### config.mk
export PLATFORM = asap7
export DESIGN_NAME = breadboard_sweeper
export DESIGN_NICKNAME = d
export VERILOG_FILES = /design/src/rtl/breadboard_sweeper.sv
export SDC_FILE = /design/constraint.sdc
export NUM_CORES = 1
export LEC_CHECK = 0
export BUFFER_PORTS_ARGS = -buffer_cell BUFx2_ASAP7_75t_R
export CAP_MARGIN = 20
export CORE_MARGIN = 1.5
export CORE_UTILIZATION = 44
export CORNER = BC
export DETAILED_ROUTE_END_ITERATION = 6
export PLACE_DENSITY = 0.73
export RECOVER_POWER = 50
export SLEW_MARGIN = 40
export SYNTH_ARGS = -nofsm -noshare
export SYNTH_HDL_FRONTEND = slang
export SYNTH_SLANG_ARGS = --single-unit
### constraint.sdc
# times in ps, capacitances in fF
create_clock -name clk -period 430 [get_ports clk]
set_clock_uncertainty 20 [all_clocks]
set_input_delay 86 -clock clk [delete_from_list [all_inputs] [get_ports clk]]
set_output_delay 86 -clock clk [all_outputs]
set_load 1 [all_outputs]
### src/rtl/breadboard_sweeper.sv
// breadboard_sweeper
//   Clocked stimulus-and-capture stage for the 4-input / 10-output breadboard
//   block. A start request walks {w,x,y,z} through rows 0..15 (w = MSB). For
//   each row it waits SETTLE_CYCLES clocks, captures f, and offers the captured
//   row downstream on a valid/ready handshake.
//
//   Optional build macro: BREADBOARD_SWEEPER_CHECKSUM_EN
//     defined   -> checksum is a 16-bit wrapping sum of every accepted row_data,
//                  cleared on rst and on start
//     undefined -> checksum is tied to 0 and no accumulator is built
//
// Ports
//   clk        in   rising-edge clock
//   rst        in   synchronous active-high reset
//   start      in   begin a sweep (only looked at in IDLE)
//   f          in   breadboard outputs, bit 0 = f0
//   w,x,y,z    out  breadboard inputs, row index bits 3..0
//   row_valid  out  captured row presented
//   row_ready  in   downstream accepts the row
//   row_idx    out  row number of row_data
//   row_data   out  captured f
//   busy       out  sweep in progress
//   done       out  one-cycle pulse after the last row is accepted
//   checksum   out  running sum of accepted rows (see macro above)
//
// state   | meaning
// --------+-------------------------------------------------
// IDLE    | waiting for start, wxyz holds its last value
// DRIVE   | wxyz applied, settle counter running
// PRESENT | captured row offered, waiting for row_ready
// FINISH  | single cycle, done pulse, back to IDLE

module breadboard_sweeper #(
  parameter int unsigned SETTLE_CYCLES = 4,
  parameter int unsigned OUT_W         = 10
) (
  input  logic             clk,
  input  logic             rst,
  input  logic             start,
  input  logic [OUT_W-1:0] f,
  output logic             w,
  output logic             x,
  output logic             y,
  output logic             z,
  output logic             row_valid,
  input  logic             row_ready,
  output logic [3:0]       row_idx,
  output logic [OUT_W-1:0] row_data,
  output logic             busy,
  output logic             done,
  output logic [15:0]      checksum
);

  typedef enum logic [1:0] {
    S_IDLE,
    S_DRIVE,
    S_PRESENT,
    S_FINISH
  } state_t;

  localparam logic [7:0] CNT_LOAD = 8'(SETTLE_CYCLES - 1);

  state_t           state_q, state_d;
  logic [3:0]       idx_q, idx_d;
  logic [7:0]       cnt_q, cnt_d;
  logic             row_valid_q, row_valid_d;
  logic [3:0]       row_idx_q, row_idx_d;
  logic [OUT_W-1:0] row_data_q, row_data_d;

  logic handshake;
  logic start_accept;

  assign handshake    = row_valid_q & row_ready;
  assign start_accept = (state_q == S_IDLE) & start;

  always_ff @(posedge clk) begin
    if (rst) begin
      state_q     <= S_IDLE;
      idx_q       <= '0;
      cnt_q       <= '0;
      row_valid_q <= 1'b0;
      row_idx_q   <= '0;
      row_data_q  <= '0;
    end else begin
      state_q     <= state_d;
      idx_q       <= idx_d;
      cnt_q       <= cnt_d;
      row_valid_q <= row_valid_d;
      row_idx_q   <= row_idx_d;
      row_data_q  <= row_data_d;
    end
  end

  always_comb begin
    state_d     = state_q;
    idx_d       = idx_q;
    cnt_d       = cnt_q;
    row_valid_d = row_valid_q;
    row_idx_d   = row_idx_q;
    row_data_d  = row_data_q;

    case (state_q)
      S_IDLE: begin
        if (start) begin
          idx_d   = '0;
          cnt_d   = CNT_LOAD;
          state_d = S_DRIVE;
        end
      end
      S_DRIVE: begin
        // f is captured on the edge where the counter is already zero, i.e.
        // the SETTLE_CYCLES-th edge after wxyz changed.
        if (cnt_q == 8'd0) begin
          row_data_d  = f;
          row_idx_d   = idx_q;
          row_valid_d = 1'b1;
          state_d     = S_PRESENT;
        end else begin
          cnt_d = cnt_q - 8'd1;
        end
      end
      S_PRESENT: begin
        if (handshake) begin
          row_valid_d = 1'b0;
          if (idx_q == 4'd15) begin
            state_d = S_FINISH;
          end else begin
            idx_d   = idx_q + 4'd1;
            cnt_d   = CNT_LOAD;
            state_d = S_DRIVE;
          end
        end
      end
      S_FINISH: begin
        state_d = S_IDLE;
      end
      default: begin
        state_d = S_IDLE;
      end
    endcase
  end

  // wxyz is the live row index register, so it only moves on start or handshake.
  assign {w, x, y, z} = idx_q;
  assign row_valid    = row_valid_q;
  assign row_idx      = row_idx_q;
  assign row_data     = row_data_q;
  assign busy         = (state_q == S_DRIVE) || (state_q == S_PRESENT);
  assign done         = (state_q == S_FINISH);

`ifdef BREADBOARD_SWEEPER_CHECKSUM_EN
  logic [15:0] checksum_q, checksum_d;

  always_comb begin
    checksum_d = checksum_q;
    if (start_accept) begin
      checksum_d = '0;
    end else if (handshake) begin
      checksum_d = checksum_q + 16'(row_data_q);
    end
  end

  always_ff @(posedge clk) begin
    if (rst) begin
      checksum_q <= '0;
    end else begin
      checksum_q <= checksum_d;
    end
  end

  assign checksum = checksum_q;
`else
  logic unused_start_accept;
  assign unused_start_accept = start_accept;
  assign checksum            = 16'h0000;
`endif

endmodule
### asap7_excerpts/config.mk
# Excerpt of asap7/config.mk
# A value set with ?= is a default, which the design's own settings replace.
export DONT_USE_CELLS          = *x1p*_ASAP7* *xp*_ASAP7*
export DONT_USE_CELLS          += SDF* ICG*
export IO_PLACER_H             ?= M4
export IO_PLACER_V             ?= M5
export PLACE_DENSITY ?= 0.60
export MIN_ROUTING_LAYER       ?= M2
export MIN_CLK_ROUTING_LAYER   ?= M4
export MAX_ROUTING_LAYER       ?= M7
### asap7_excerpts/tech.lef
# Excerpt of asap7/lef/asap7_tech_1x_201209.lef
LAYER M2
  TYPE ROUTING ;
  DIRECTION HORIZONTAL ;
  WIDTH 0.018 ;
  PITCH 0.045 0.036 ;
END M2
LAYER M3
  TYPE ROUTING ;
  DIRECTION VERTICAL ;
  PITCH 0.036 ;
  WIDTH 0.018 ;
END M3
LAYER M4
  TYPE ROUTING ;
  DIRECTION HORIZONTAL ;
  PITCH 0.048 ;
  WIDTH 0.024 ;
END M4
LAYER M5
  TYPE ROUTING ;
  DIRECTION VERTICAL ;
  PITCH 0.048 ;
  WIDTH 0.024 ;
END M5
LAYER M6
  TYPE ROUTING ;
  DIRECTION HORIZONTAL ;
  PITCH 0.064 ;
  WIDTH 0.032 ;
END M6
LAYER M7
  TYPE ROUTING ;
  DIRECTION VERTICAL ;
  PITCH 0.064 ;
  WIDTH 0.032 ;
  TYPE ROUTING ;
  DIRECTION VERTICAL ;
END M7
# Excerpt of asap7/lef/asap7sc7p5t_28_R_1x_220121a.lef
SITE asap7sc7p5t
  CLASS CORE ;
  SIZE 0.054 BY 0.270 ;
END asap7sc7p5t
### asap7_excerpts/setRC.tcl
# Excerpt of asap7/setRC.tcl
# kohm/um and fF/um, for estimates until the routed wires are extracted.
set_layer_rc -layer M2 -resistance 4.62311E-02 -capacitance 1.84542E-01
set_layer_rc -layer M3 -resistance 3.63251E-02 -capacitance 1.53955E-01
set_layer_rc -layer M4 -resistance 2.03083E-02 -capacitance 1.89434E-01
set_layer_rc -layer M5 -resistance 1.93005E-02 -capacitance 1.71593E-01
set_layer_rc -layer M6 -resistance 1.18619E-02 -capacitance 1.76146E-01
set_layer_rc -layer M7 -resistance 1.25311E-02 -capacitance 1.47030E-01
set_wire_rc -signal -resistance 3.23151E-02 -capacitance 1.73323E-01
set_wire_rc -clock -resistance 5.13971E-02 -capacitance 1.44549E-01
### asap7_excerpts/cells.lib
/* An excerpt, not the whole library; the values are those that the flow read. It holds, for a
   selection of cell families, the type with the most total area after synthesis of run 1. It also
   covers part of the worst setup path after layout of run 1. Delay tables are given for some arcs
   of that path. The other tables are samples, cut to their first index points. All files have the
   units and conditions of the first. Other cells, attributes and tables are omitted. */
/* asap7/lib/NLDM/asap7sc7p5t_INVBUF_RVT_FF_nldm_220122.lib.gz */
library (asap7sc7p5t_INVBUF_RVT_FF_nldm_211120) {
  delay_model : table_lookup;
  capacitive_load_unit (1,ff);
  leakage_power_unit : "1pW";
  time_unit : "1ps";
  voltage_unit : "1V";
  nom_temperature : 0;
  nom_voltage : 0.77;
  operating_conditions (PVT_0P77V_0C) {
    process : 1;
    temperature : 0;
    voltage : 0.77;
  }
  lu_table_template (delay_template_7x7_x1) {
    variable_1 : input_net_transition;
    variable_2 : total_output_net_capacitance;
  }
  cell (BUFx2_ASAP7_75t_R) {
    area : 0.0729;
    leakage_power () {
      value : 86.9786;
    }
    pin (Y) {
      direction : output;
      function : "A";
      timing () {
        related_pin : "A";
        timing_sense : positive_unate;
        timing_type : combinational;
        cell_rise (delay_template_7x7_x1) {
          index_1 ("5, 10, 20, 40, 80, 160, 320");
          index_2 ("1.44, 2.88, 5.76, 11.52, 23.04, 46.08, 92.16");
          values ( \
            "12.833, 15.1458, 19.2469, 27.0069, 42.2618, 72.6543, 133.354", \
            "14.375, 16.6819, 20.7855, 28.5441, 43.7948, 74.1835, 134.892", \
            "17.1077, 19.4002, 23.4934, 31.2509, 46.5124, 76.8973, 137.61", \
            "20.8177, 23.184, 27.2907, 35.1222, 50.3904, 80.7705, 141.482", \
            "25.6039, 28.1015, 32.3042, 40.0777, 55.4388, 85.8452, 146.558", \
            "31.6728, 34.398, 38.8072, 46.5747, 61.8341, 92.0182, 152.527", \
            "38.4882, 41.6179, 46.4592, 54.3858, 69.8277, 100.137, 160.306" \
          );
        }
      }
    }
    pin (A) {
      direction : input;
      capacitance : 0.577042;
    }
  }
  cell (INVx1_ASAP7_75t_R) {
    area : 0.04374;
    leakage_power () {
      value : 32.6162;
    }
    pin (Y) {
      direction : output;
      function : "!A";
    }
    pin (A) {
      direction : input;
      capacitance : 0.683716;
    }
  }
}
/* asap7/lib/NLDM/asap7sc7p5t_OA_RVT_FF_nldm_211120.lib.gz */
library (asap7sc7p5t_OA_RVT_FF_nldm_211120) {
  cell (OA211x2_ASAP7_75t_R) {
    area : 0.11664;
    leakage_power () {
      value : 109.87;
    }
    pin (Y) {
      direction : output;
      function : "(A1 * B * C) + (A2 * B * C)";
    }
    pin (A1) {
      direction : input;
      capacitance : 0.541166;
    }
    pin (A2) {
      direction : input;
      capacitance : 0.570419;
    }
    pin (B) {
      direction : input;
      capacitance : 0.437017;
    }
    pin (C) {
      direction : input;
      capacitance : 0.447261;
    }
  }
}
/* asap7/lib/NLDM/asap7sc7p5t_SIMPLE_RVT_FF_nldm_211120.lib.gz */
library (asap7sc7p5t_SIMPLE_RVT_FF_nldm_250407) {
  lu_table_template (delay_template_7x7) {
    variable_1 : input_net_transition;
    variable_2 : total_output_net_capacitance;
  }
  cell (NAND2x1_ASAP7_75t_R) {
    area : 0.08748;
    cell_leakage_power : 73.0228;
    leakage_power () {
      value : 73.0228;
    }
    pin (Y) {
      direction : output;
      function : "(!A) + (!B)";
    }
    pin (A) {
      direction : input;
      capacitance : 1.07898;
    }
    pin (B) {
      direction : input;
      capacitance : 1.08055;
    }
  }
  cell (XOR2x2_ASAP7_75t_R) {
    area : 0.16038;
    pin (Y) {
      direction : output;
      function : "(A * !B) + (!A * B)";
      timing () {
        related_pin : "B";
        timing_sense : non_unate;
        timing_type : combinational;
        cell_rise (delay_template_7x7) {
          index_1 ("5, 10, 20, 40, 80, 160, 320");
          index_2 ("1.44, 2.88, 5.76, 11.52, 23.04, 46.08, 92.16");
          values ( \
            "23.7563, 26.3745, 30.8549, 38.8895, 54.2573, 84.6917, 145.422", \
            "25.3921, 28.0178, 32.4869, 40.5247, 55.8974, 86.3347, 147.082", \
            "28.3523, 30.9757, 35.4471, 43.4804, 58.8523, 89.293, 150.045", \
            "32.7811, 35.3928, 39.8584, 47.8967, 63.2699, 93.7107, 154.458", \
            "39.2371, 41.8523, 46.3264, 54.3679, 69.7531, 100.177, 160.907", \
            "48.7828, 51.403, 55.8866, 63.9474, 79.327, 109.777, 170.522", \
            "63.5591, 66.2051, 70.6985, 78.7952, 94.2042, 124.651, 185.44" \
          );
        }
      }
    }
    pin (A) {
      direction : input;
      capacitance : 0.995826;
    }
    pin (B) {
      direction : input;
      capacitance : 1.08174;
    }
  }
}
/* asap7/lib/NLDM/asap7sc7p5t_SEQ_RVT_FF_nldm_220123.lib */
library (asap7sc7p5t_SEQ_RVT_FF_nldm_220123) {
  lu_table_template (delay_template_7x7) {
    variable_1 : input_net_transition;
    variable_2 : total_output_net_capacitance;
  }
  power_lut_template (passive_power_template_7x1) {
    variable_1 : input_transition_time;
  }
  cell (DFFHQNx1_ASAP7_75t_R) {
    area : 0.2916;
    leakage_power () {
      value : 150.698;
    }
    pin (QN) {
      direction : output;
      function : "IQN";
      timing () {
        related_pin : "CLK";
        timing_sense : non_unate;
        timing_type : rising_edge;
        cell_rise (delay_template_7x7) {
          index_1 ("5, 10, 20, 40, 80, 160, 320");
          index_2 ("0.72, 1.44, 2.88, 5.76, 11.52, 23.04, 46.08");
          values ( \
            "33.7549, 37.0862, 42.5329, 51.6495, 67.6078, 98.0141, 158.312", \
            "35.3278, 38.6193, 44.0722, 53.2093, 69.1807, 99.5755, 159.863", \
            "37.8917, 41.225, 46.6707, 55.7888, 71.7458, 102.15, 162.447", \
            "41.5975, 44.9369, 50.3807, 59.4977, 75.4545, 105.863, 166.15", \
            "46.4214, 49.7606, 55.2055, 64.3239, 80.2705, 110.691, 170.977", \
            "52.6827, 56.0193, 61.4665, 70.5944, 86.5556, 116.977, 177.287", \
            "60.1412, 63.481, 68.9239, 78.0464, 94.0076, 124.42, 184.711" \
          );
        }
      }
    }
    pin (CLK) {
      direction : input;
      capacitance : 0.52201;
      internal_power () {
        when : "(!D * !QN)";
        fall_power (passive_power_template_7x1) {
          index_1 ("5, 10, 20");
          values ( \
            "0.729938, 0.724046, 0.718802" \
          );
        }
      }
    }
    pin (D) {
      direction : input;
      capacitance : 0.62135;
    }
    ff (IQN,IQNN) {
      clocked_on : "CLK";
      next_state : "!D";
    }
  }
}
# == Word level (Yosys, flattened, before mapping) ==
# Index checks and enable logic that the tools add are counted.
# op_classes
muxes,17
n_eq_ne,9
reduce_logical,11
n_addsub,2
bitwise_logic,1
# ops
op,n
2-to-1 mux 8 bit,4
case mux 8 bit (3 select lines),1
2-to-1 mux 4 bit,3
!= test 2 bit (second input constant),5
logical NOT 8 bit,1
2-to-1 mux 2 bit,4
case mux 2 bit (4 select lines),1
case mux 4 bit (2 select lines),1
subtractor 8 x 1 -> 8 bit (second input constant),1
AND reduction 3 bit,2
AND reduction 5 bit,1
adder 4 x 1 -> 4 bit (second input constant),1
equality test 2 bit (second input constant),2
equality test 4 bit (second input constant),1
AND reduction 4 bit,1
nonzero test 2 bit,2
nonzero test 3 bit,1
equality test 2 x 1 -> 1 bit (second input constant),1
logical NOT 2 bit,1
2-to-1 mux 1 bit,2
case mux 1 bit (2 select lines),1
AND reduction 2 bit,1
AND 1 bit,1
logical OR 1 bit,1
# word_totals
regBits,29
elab_cells,46
out_inout_bits,37

# == Logic depth before layout (Yosys ltp) ==
# Gate-level depths: netlist of run 1.
# logic_depth
depth_word,4
ltp_mapped,7
mapped_depth_nobuf,5

# == Worst setup path before layout of run 1 ==
# OpenSTA, ideal clock, no wires.
# synth_timing
kind,input to register
start,input start
end,register cnt_q[2]
required_time_ps,394.8
stages,5
setup_ps,15.2
path_slack_ps,199.8
path_buffers,1
arrival_ps,195.0
cell_sequence,AO221x1 -> OA211x2 -> BUFx6f -> AND4x2 -> OA211x2
# synth_via
elab_chain_cells,2
# synth_lines
item,line,source
"start, declared",39,"input logic start,"
!= test 2 bit (no source line),--,
AND reduction 5 bit (no source line),--,
"end signal, assigned",87,cnt_q <= cnt_d;
"end, declared",65,"logic [7:0] cnt_q, cnt_d;"
# No other way between the ends.
# A chain may end at the register's enable or synchronous reset.

# == Worst setup path in the final report of run 1 ==
# layout_timing
start,register state_q[0]
end,output busy
# layout_via
elab_chain_cells,2
word_cells_on_any_way,3
classes_between,2 x eq/ne; 1 x reduce/logical
# layout_lines
item,line,source
"start, declared",63,"state_t state_q, state_d;"
"start signal, assigned",85,state_q <= state_d;
equality test 2 x 1 -> 1 bit or equality test 2 bit (tied branches),148,assign busy = (state_q == S_DRIVE) || (state_q == S_PRESENT);
logical OR 1 bit *,148,
"end, declared",49,"output logic busy,"
# Every way passes the cells marked *; elsewhere a longest branch is shown, timed or not.

# == Use of the excerpt's cells after synthesis of run 1 ==
# synth_cell_usage
cell_type,n,total_area_um2
DFFHQNx1,29,8.456
OA211x2,20,2.333
BUFx2,23,1.677
INVx1,25,1.094
NAND2x1,11,0.962
XOR2x2,1,0.160
other types (24),73,7.654
total,182,22.337

# == Cell delays on the worst setup path of the routed design of run 1 ==
# With extracted wires. A load is pins plus wire; the timer also models wire resistance, so a delay can differ from the table's value at that load.
# layout_path_start
kind,register to output
launch_clock_arrival_ps,35.5
# layout_arcs
cell_type,pins,edges,input_wire_delay_ps,in_slew_ps,output_load_fF,cell_delay_ps,out_arrival_ps
DFFHQNx1,CLK to QN,rise to rise,0.0,18.9,12.34,73.0,108.5
XOR2x2,B to Y,rise to rise,0.7,82.1,0.74,38.2,147.5
BUFx2,A to Y,rise to rise,0.1,8.1,1.33,13.6,161.1
# layout_path_end
arrival_ps,161.2
required_time_ps,324.0
path_slack_ps,162.8

==> impl_metrics.yaml, run 1 <==
run_status:
  outcome: "complete, no violations"
timing:
  slew_headroom_pct: 64.65
  min_period_ps: 267.2
  setup-violations-final: 0
  worst_slew_pin_slew_ps: 113.1
  rsz0062_at_grt: "no"
  period_share_pct: 62.15
  drv_slew: 0
  fmax_mhz: 3742
  final-hold-violation-count: 0
  fin_setup_tns_ps: 0
power_and_ir_drop:
  irDropWorstVdd_mv: 2.211
  power.leakage_nw: 15.71
  p_int_w: 0.0002220
  pwr-share-comb_pct: 30.0
  swShare_pct: 30.26
  power_frac_clock_pct: 26.7
  powerDensity_mw_per_mm2: 12350
  p_seq_share_pct: 43.3
  p_sw_w: 0.00009634
routing:
  route.final.wire_length_um: 424
  wl_per_cell_um: 1.612
  first_pass_iters: 4
  drt-initial-drc-count: 40
  vias: 1603
  drc: 0
  antenna_left: 0
  vias_per_cell: 6.095
clocking:
  clockRootBuffer: "BUFx2"
  cts_tree: "done"
  postCtsSetupBuffers: 0
  path_clk_slew_ps: 19
  holdBufCountCts: 0
  cts_num_sinks: 29
  cts_resized: 0
  h-tree-depth: 2
  cts_buffers: 5
  insertion_delay_ps: 36
  clk_path_buf_depth: 2
setup_path:
  cp_max_fo: 15
  worst_setup_path_end_kind: "output port"
  cp-start-kind: "register"
  critPathKind: "register to output port"
  r2r-start: "state_q[0]$_SDFFE_PP0P_"
  crit_arrival_ps: 161
  crit_path_start: "state_q[0]$_SDFFE_PP0P_"
  crit_required_ps: 324
die:
  core-area_um2: 47.75
  rows: 25
  start_util_pct: 46.78
  fp.dieW_um: 10.12
  die-area_um2: 102.5
  boundaryPins: 51
  die_h_um: 10.12
synth:
  synth_top_area_share_pct: 37.86
  seq_area_frac_synth_pct: 37.86
  ys_top_cells_by_area: "DFFHQNx1 38%, OA211x2 10%, BUFx2 7.5%"
  syn_area_um2: 22.34
  syn_inst: 182
  synth_seq_cells: 29
  synthFlopType: "DFFHQNx1"
  syn_avg_cell_area_um2: 0.1227
  synthArstFlopShare_pct: 0
  ys_warn_count: 1
  post-synth-top-area-cell: "DFFHQNx1"
  yosys.cell_types.count: 30
cells_and_area:
  diodes: 0
  stdcell_count: 263
  layout_common_cells: "40 x BUFx2, 29 x DFFHQNx1, 25 x INVx1"
  layout_commonest_cell: "BUFx2"
  drive_gt1_share_pct: 41.31
  nets: 226
  syn2layout_area_growth_pct: 15.40
placement:
  placed_cells: 255
  dp_hpwl_um: 320.2
  gp_congestion: 0.4910
  io_buffers: 34
global_routing:
  track_usage_pct: 5.216
  grt_pass1_wl_um: 676
  grt_pass1_vias: 1438
  grt.overflow.total: 0
  grt_max_degree: 26
min_path:
  hold_path.startpoint: "cnt_q[7]$_SDFFE_PP0P_"
  min_path_type: "register to register"
job:
  cap_violations: 0
[power by group through the flow]
stage / combinational (W) / sequential (W) / clock, W
after CTS: 0.0000958 / 0.000138 / 0.0000862
after global placement: 0.0000954 / 0.000142 / 0
after detailed placement: 0.0000953 / 0.000142 / 0
after global routing: 0.000101 / 0.000139 / 0.0000897
after floorplan: 0.0000908 / 0.000137 / 0
final: 0.0000955 / 0.000138 / 0.0000851
[final cells by class]
| cell class | instances | area, µm² |
|---|---|---|
| Sequential cell | 29 | 8.456 |
| Inverter | 26 | 1.152 |
| Timing Repair Buffer | 34 | 2.479 |
| Tie cell | 16 | 0.6998 |
| Clock buffer | 8 | 0.9040 |
| Multi-Input combinational cell | 100 | 10.63 |
| Fill cell | 277 | 21.97 |
| Tap cell | 50 | 1.458 |
[cells by family (layout without fill, tap and decap cells)]
group,after synthesis,after routing,share of synthesized area (%)
xor+xnor,1,1,0.7180
flops,29,29,37.86
buf+inv,52,68,14.36
other cells,1,16,0.1958
compound gates,45,45,23.24
simple gates,54,54,23.63
[worst max-delay path: stages (launching register included)]
cell and delay (ps):
DFFHQNx1 73, XOR2x2 38, BUFx2 14
[sequential cells by signal (all words and copies together) (netlist names)]
signal     cells
idx_q          4
state_q        2
row_valid      1
row_idx        4
row_data      10
cnt_q          8
[final timing paths]
kind | cells past startpoint | slack (ps) | end
min reg2reg | 1 | 19 | cnt_q[7]$_SDFFE_PP0P_
max | 2 | 163 | busy
min | 1 | 19 | cnt_q[7]$_SDFFE_PP0P_
max reg2reg | 5 | 170 | cnt_q[4]$_SDFFE_PP0P_
[cells in the mapped netlist, drive strengths merged, types with 2 or more instances]
cell type and number:
OR3 6, AND4 3, AND2 3, AOI21 6, INV 26, OR4 2, AO21 8, OR2 10
NOR2 6, OA211 20, DFFHQN 29, AND5 3, NAND2 11, AND3 8, AOI211 2, BUF 26
OA21 6
[routing by layer]
metal | track usage [%] | wire length (µm) | vias up
M2 | 12.20 | 179 | 811
M1 | - | - | 642
M4 | 3.304 | 55 | 28
M6 | 0 | 0 | 0
M7 | 0 | 0 | -
M3 | 8.102 | 167 | 122
M5 | 2.252 | 21 | 0
[through the flow]
step	worst slack, ps	utilization (%)	hold WS, ps	area, µm²	power (W)
after floorplan	199.8	-	16.09	22.99	0.0002282
after global placement	166.9	52.09	18.21	24.87	0.0002373
after detailed placement	166.0	52.09	18.60	24.87	0.0002371
after CTS	162.0	53.98	18.36	25.78	0.0003197
after global routing	156.9	53.98	19.33	25.78	0.0003289
final	162.8	53.98	18.62	25.78	0.0003183
No activity file was read; power rests on OpenSTA's default activity.
==> run 2, diff against run 1 <==
Settings changed: ABC_AREA set to 1, PLACE_DENSITY 0.73 to 0.72.
Clock period 430 ps to 270 ps, I/O delays scaled along.
==> impl_metrics.yaml, run 2 <==
run_status:
  outcome: "complete, no violations"
clocking:
  path_clk_slew_ps: 22
  cts_buffers: 5
  holdBufCountCts: 0
  clk_path_buf_depth: 2
  cts_resized: 0
  clockRootBuffer: "BUFx2"
  cts_num_sinks: 29
  h-tree-depth: 2
  cts_tree: "done"
  insertion_delay_ps: 37
  postCtsSetupBuffers: 0
placement:
  placed_area_um2: 27.92
  io_buffers: 34
  gp_congestion: 0.5125
  dp_hpwl_um: 338.9
  placed_cells: 279
setup_path:
  cp_cell_sequence: "NOR2x1 > INVx1 > NAND2x1 > BUFx2"
  cp_max_fo: 7
  slowest_delay_ps: 63
  critPathBufInv: 2
  path_delay_family: "flip-flops"
  crit_slowest_cell: "DFFHQNx1"
  worst_setup_path_end_kind: "output port"
  critPathKind: "register to output port"
  cp-start-kind: "register"
  crit_required_ps: 196
  crit_arrival_ps: 173
routing:
  wl_m3_um: 181
  vias_per_cell: 5.467
  first_pass_iters: 2
  drt-initial-drc-count: 39
  antenna_left: 0
  vias: 1569
  wl_per_cell_um: 1.477
  m4_length_um: 38
  drc: 0
  m2Wirelength_um: 176
  highest_layer: "M5"
  route.final.wire_length_um: 424
synth:
  yosysMostFrequentCell: "INVx1"
  synthArstFlopShare_pct: 0
  synthFlopType: "DFFHQNx1"
  synth_top_area_share_pct: 33.66
  syn_inst: 197
  syn_avg_cell_area_um2: 0.1275
  yosys.cell_types.count: 27
  synth_common_cells: "31 x INVx1, 29 x DFFHQNx1, 23 x NOR2x1"
  synth_seq_cells: 29
  seq_area_frac_synth_pct: 33.66
  post-synth-top-area-cell: "DFFHQNx1"
  ys_warn_count: 1
  ys_top_cells_by_area: "DFFHQNx1 34%, AOI211x1 9.8%, NOR2x1 8.0%"
  syn_area_um2: 25.12
timing:
  fin_setup_tns_ps: 0
  final-hold-violation-count: 0
  slew_headroom_pct: 74.14
  fmax_mhz: 4054
  rsz0062_at_grt: "no"
  min_period_ps: 246.7
  period_share_pct: 91.35
  worst_slew_pin_slew_ps: 82.77
  setup-violations-final: 0
  drv_slew: 0
global_routing:
  track_usage_pct: 4.887
  grt_max_degree: 22
  grt_pass1_wl_um: 698
  grt_pass1_vias: 1460
  grt.overflow.total: 0
power_and_ir_drop:
  powerDensity_mw_per_mm2: 17400
  irDropWorstVdd_mv: 3.276
  power.leakage_nw: 15.27
  total_power_w: 0.0004973
min_path:
  min_path_type: "primary input to register"
cells_and_area:
  drive_gt1_share_pct: 27.47
  layout_commonest_cell: "BUFx2"
  stdcell_count: 287
  stdcell_area_um2: 28.58
  layout_common_cells: "40 x BUFx2, 31 x INVx1, 29 x DFFHQNx1"
  fin_util_pct: 52.22
  syn2layout_area_growth_pct: 13.76
  nets: 246
  largest_register_ffs: 10
  diodes: 0
die:
  core-area_um2: 54.72
  die-area_um2: 111.4
  boundaryPins: 51
  die_h_um: 10.56
  start_util_pct: 45.91
  fp.dieW_um: 10.56
  rows: 27
job:
  cap_violations: 0
-- run 2: final cells by class --
cell class | instances | area (µm²)
repair buffers | 36 | 2.654
inverters | 34 | 1.589
flip-flops and latches | 29 | 8.456
clock buffers | 8 | 0.9040
tie cells | 16 | 0.6998
fillers | 291 | 26.14
multi-input cells | 110 | 12.70
well taps | 54 | 1.575
-- run 2: path summary, 6_finish.rpt --
check,from,end,slack [ps],cells after the start
worst max-delay path,state_q[1]$_SDFFE_PP0P_,busy,23,4
worst min-delay path,f[8],row_data[8]$_SDFFE_PP0P_,10,3
worst max register to register,cnt_q[0]$_SDFFE_PP0P_,row_data[4]$_SDFFE_PP0P_,25,7
worst min register to register,row_data[0]$_SDFFE_PP0P_,row_data[0]$_SDFFE_PP0P_,20,1
-- run 2: cell families (layout without fill, tap and decap cells) --
group,after synthesis,in the layout,synth area share (%)
flip-flops,29,29,33.66
XOR/XNOR,2,2,1.277
AND/OR/NAND/NOR,61,61,25.54
buffers and inverters,57,78,14.63
other,1,16,0.1741
AO/OA/AOI/OAI,47,47,24.72
-- run 2: worst min-delay path, delay by kind of cell --
family                 cells  cell delay, ps
AO/OA/AOI/OAI              1               7
buffers and inverters      1              11
AND/OR/NAND/NOR            1               7
-- run 2: where the power goes --
group	leakage [nW]	total [W]	switching (W)	internal, W
Sequential	4.74	0.000208	0.0000171	0.000191
Combinational	9.81	0.000153	0.0000972	0.0000561
Clock	0.718	0.000136	0.0000570	0.0000792
-- run 2: metrics by stage --
stage | hold WS [ps] | worst slack, ps
finish | 10.20 | 23.35
floorplan | 19.03 | 68.22
CTS | 9.213 | 22.77
detailed placement | 20.03 | 42.43
global placement | 20.17 | 47.01
global route | 7.883 | 15.60
-- run 2: per-layer routing --
layer  vias up  track usage, %
M6           0               0
M1         655               -
M5           0           2.702
M7           -               0
M2         788           11.14
M3          93           8.306
M4          33           1.923
==> run 3, diff against run 2 <==
Settings changed: CELL_PAD_IN_SITES_DETAIL_PLACEMENT set to 1, CELL_PAD_IN_SITES_GLOBAL_PLACEMENT set to 1, CORE_UTILIZATION 44 to 41, PLACE_DENSITY 0.72 to 0.84.
==> impl_metrics.yaml, run 3 (synthesis results as in run 2) <==
setup_path:
  r2r_cells: 7
  rrSetupSlack_ps: 27
  cp_max_fo: 7
  crit_required_ps: 196
  cp-start-kind: "register"
  critPathKind: "register to output port"
  crit_arrival_ps: 171
  r2r-start: "cnt_q[0]$_SDFFE_PP0P_"
  worst_setup_path_end_kind: "output port"
  reg2reg_to: "row_data[0]$_SDFFE_PP0P_"
routing:
  route.final.wire_length_um: 445
  vias_per_cell: 5.405
  drt-initial-drc-count: 20
  vias: 1562
  first_pass_iters: 2
  wl_per_cell_um: 1.540
  drc: 0
  antenna_left: 0
power_and_ir_drop:
  power.leakage_nw: 14.95
  total_power_w: 0.0004603
  powerDensity_mw_per_mm2: 16230
  irDropWorstVdd_mv: 3.117
global_routing:
  track_usage_pct: 5.001
  grt.overflow.total: 0
  grt_max_degree: 22
  grt_pass1_vias: 1560
  grt_pass1_wl_um: 730
cells_and_area:
  syn2layout_area_growth_pct: 12.89
  drive_gt1_share_pct: 27.47
  largest_register_ffs: 10
  layout_commonest_cell: "BUFx2"
  nets: 246
  diodes: 0
  layout_common_cells: "40 x BUFx2, 31 x INVx1, 29 x DFFHQNx1"
  fill_cells: 418
clocking:
  h-tree-depth: 2
  insertion_delay_ps: 37
  cts_buffers: 5
  holdBufCountCts: 0
  cts_num_sinks: 29
  path_clk_slew_ps: 21
  clockRootBuffer: "BUFx2"
  cts_tree: "done"
  cts_resized: 0
  postCtsSetupBuffers: 0
  clk_path_buf_depth: 2
min_path:
  min_to: "row_data[1]$_SDFFE_PP0P_"
  hold_path.startpoint: "f[1]"
  holdPathStages: 3
  min_path_type: "primary input to register"
timing:
  drv_slew: 0
  worst_slew_pin_slew_ps: 81.47
  period_share_pct: 90.90
  final-hold-violation-count: 0
  slew_headroom_pct: 74.54
  rsz0062_at_grt: "no"
  fin_setup_tns_ps: 0
  setup_ws_ps: 24.57
  setup-violations-final: 0
  holdWs_ps: 10.37
  fmax_mhz: 4075
  min_period_ps: 245.4
placement:
  dp_hpwl_um: 370.2
  preCtsSetupSlack_ps: 43.40
  io_buffers: 34
  gp_congestion: 0.5059
die:
  rows: 28
  core-area_um2: 58.79
  fp.dieW_um: 10.83
  boundaryPins: 51
  die_h_um: 10.83
  die-area_um2: 117.2
  start_util_pct: 42.73
job:
  cap_violations: 0
run_status:
  outcome: "complete, no violations"
run 3: power by group:
group / internal, W / total, W / leakage, nW / switching [W]
sequential: 0.000191 / 0.000208 / 4.74 / 0.0000175
combinational: 0.0000560 / 0.000153 / 9.81 / 0.0000971
clock: 0.0000404 / 0.0000989 / 0.397 / 0.0000586
run 3: how the worst max path moves through the flow:
| stage | from | to | slack, ps | depth (start not counted) |
|---|---|---|---|---|
| 6_report | state_q[1]$_SDFFE_PP0P_ | busy | 25 | 4 |
| 5_1_grt | state_q[1]$_SDFFE_PP0P_ | busy | 16 | 4 |
| 4_1_cts | state_q[1]$_SDFFE_PP0P_ | busy | 23 | 4 |
| 3_5_place_dp | cnt_q[0]$_SDFFE_PP0P_ | row_data[2]$_SDFFE_PP0P_ | 43 | 7 |
| 3_3_place_gp | cnt_q[0]$_SDFFE_PP0P_ | row_data[2]$_SDFFE_PP0P_ | 47 | 7 |
| 2_1_floorplan | cnt_q[0]$_SDFFE_PP0P_ | row_data[8]$_SDFFE_PP0P_ | 68 | 8 |
run 3: cell type report:
class                   count  area, µm²  area share, %
well taps                  56      1.633          5.758
clock buffers               7     0.5540          1.954
flip-flops and latches     29      8.456          29.82
clock inverters             1    0.07290         0.2571
multi-input cells         110      12.70          44.78
tie cells                  16     0.6998          2.468
inverters                  34      1.589          5.604
repair buffers             36      2.654          9.357
run 3: metal layers:
metal | up-vias | global-route usage (%) | wire (µm)
M5 | 0 | 2.332 | 26
M7 | - | 0 | 0
M1 | 655 | - | -
M6 | 0 | 0 | 0
M2 | 814 | 10.66 | 182
M3 | 66 | 9.037 | 193
M4 | 27 | 2.571 | 42
run 3: per-stage QoR:
stage	util (%)	instance area, µm²	cells
4_1_cts	48.66	28.61	289
3_5_place_dp	47.59	27.98	281
3_3_place_gp	47.59	27.98	281
6_report	48.24	28.36	289
5_1_grt	48.24	28.36	289
2_1_floorplan	-	25.78	212
run 3: critical path, cell delays in order, from the launching register on:
cell and delay [ps]:
DFFHQNx1 63, NOR2x1 30, INVx1 19, NAND2x1 8
BUFx2 15
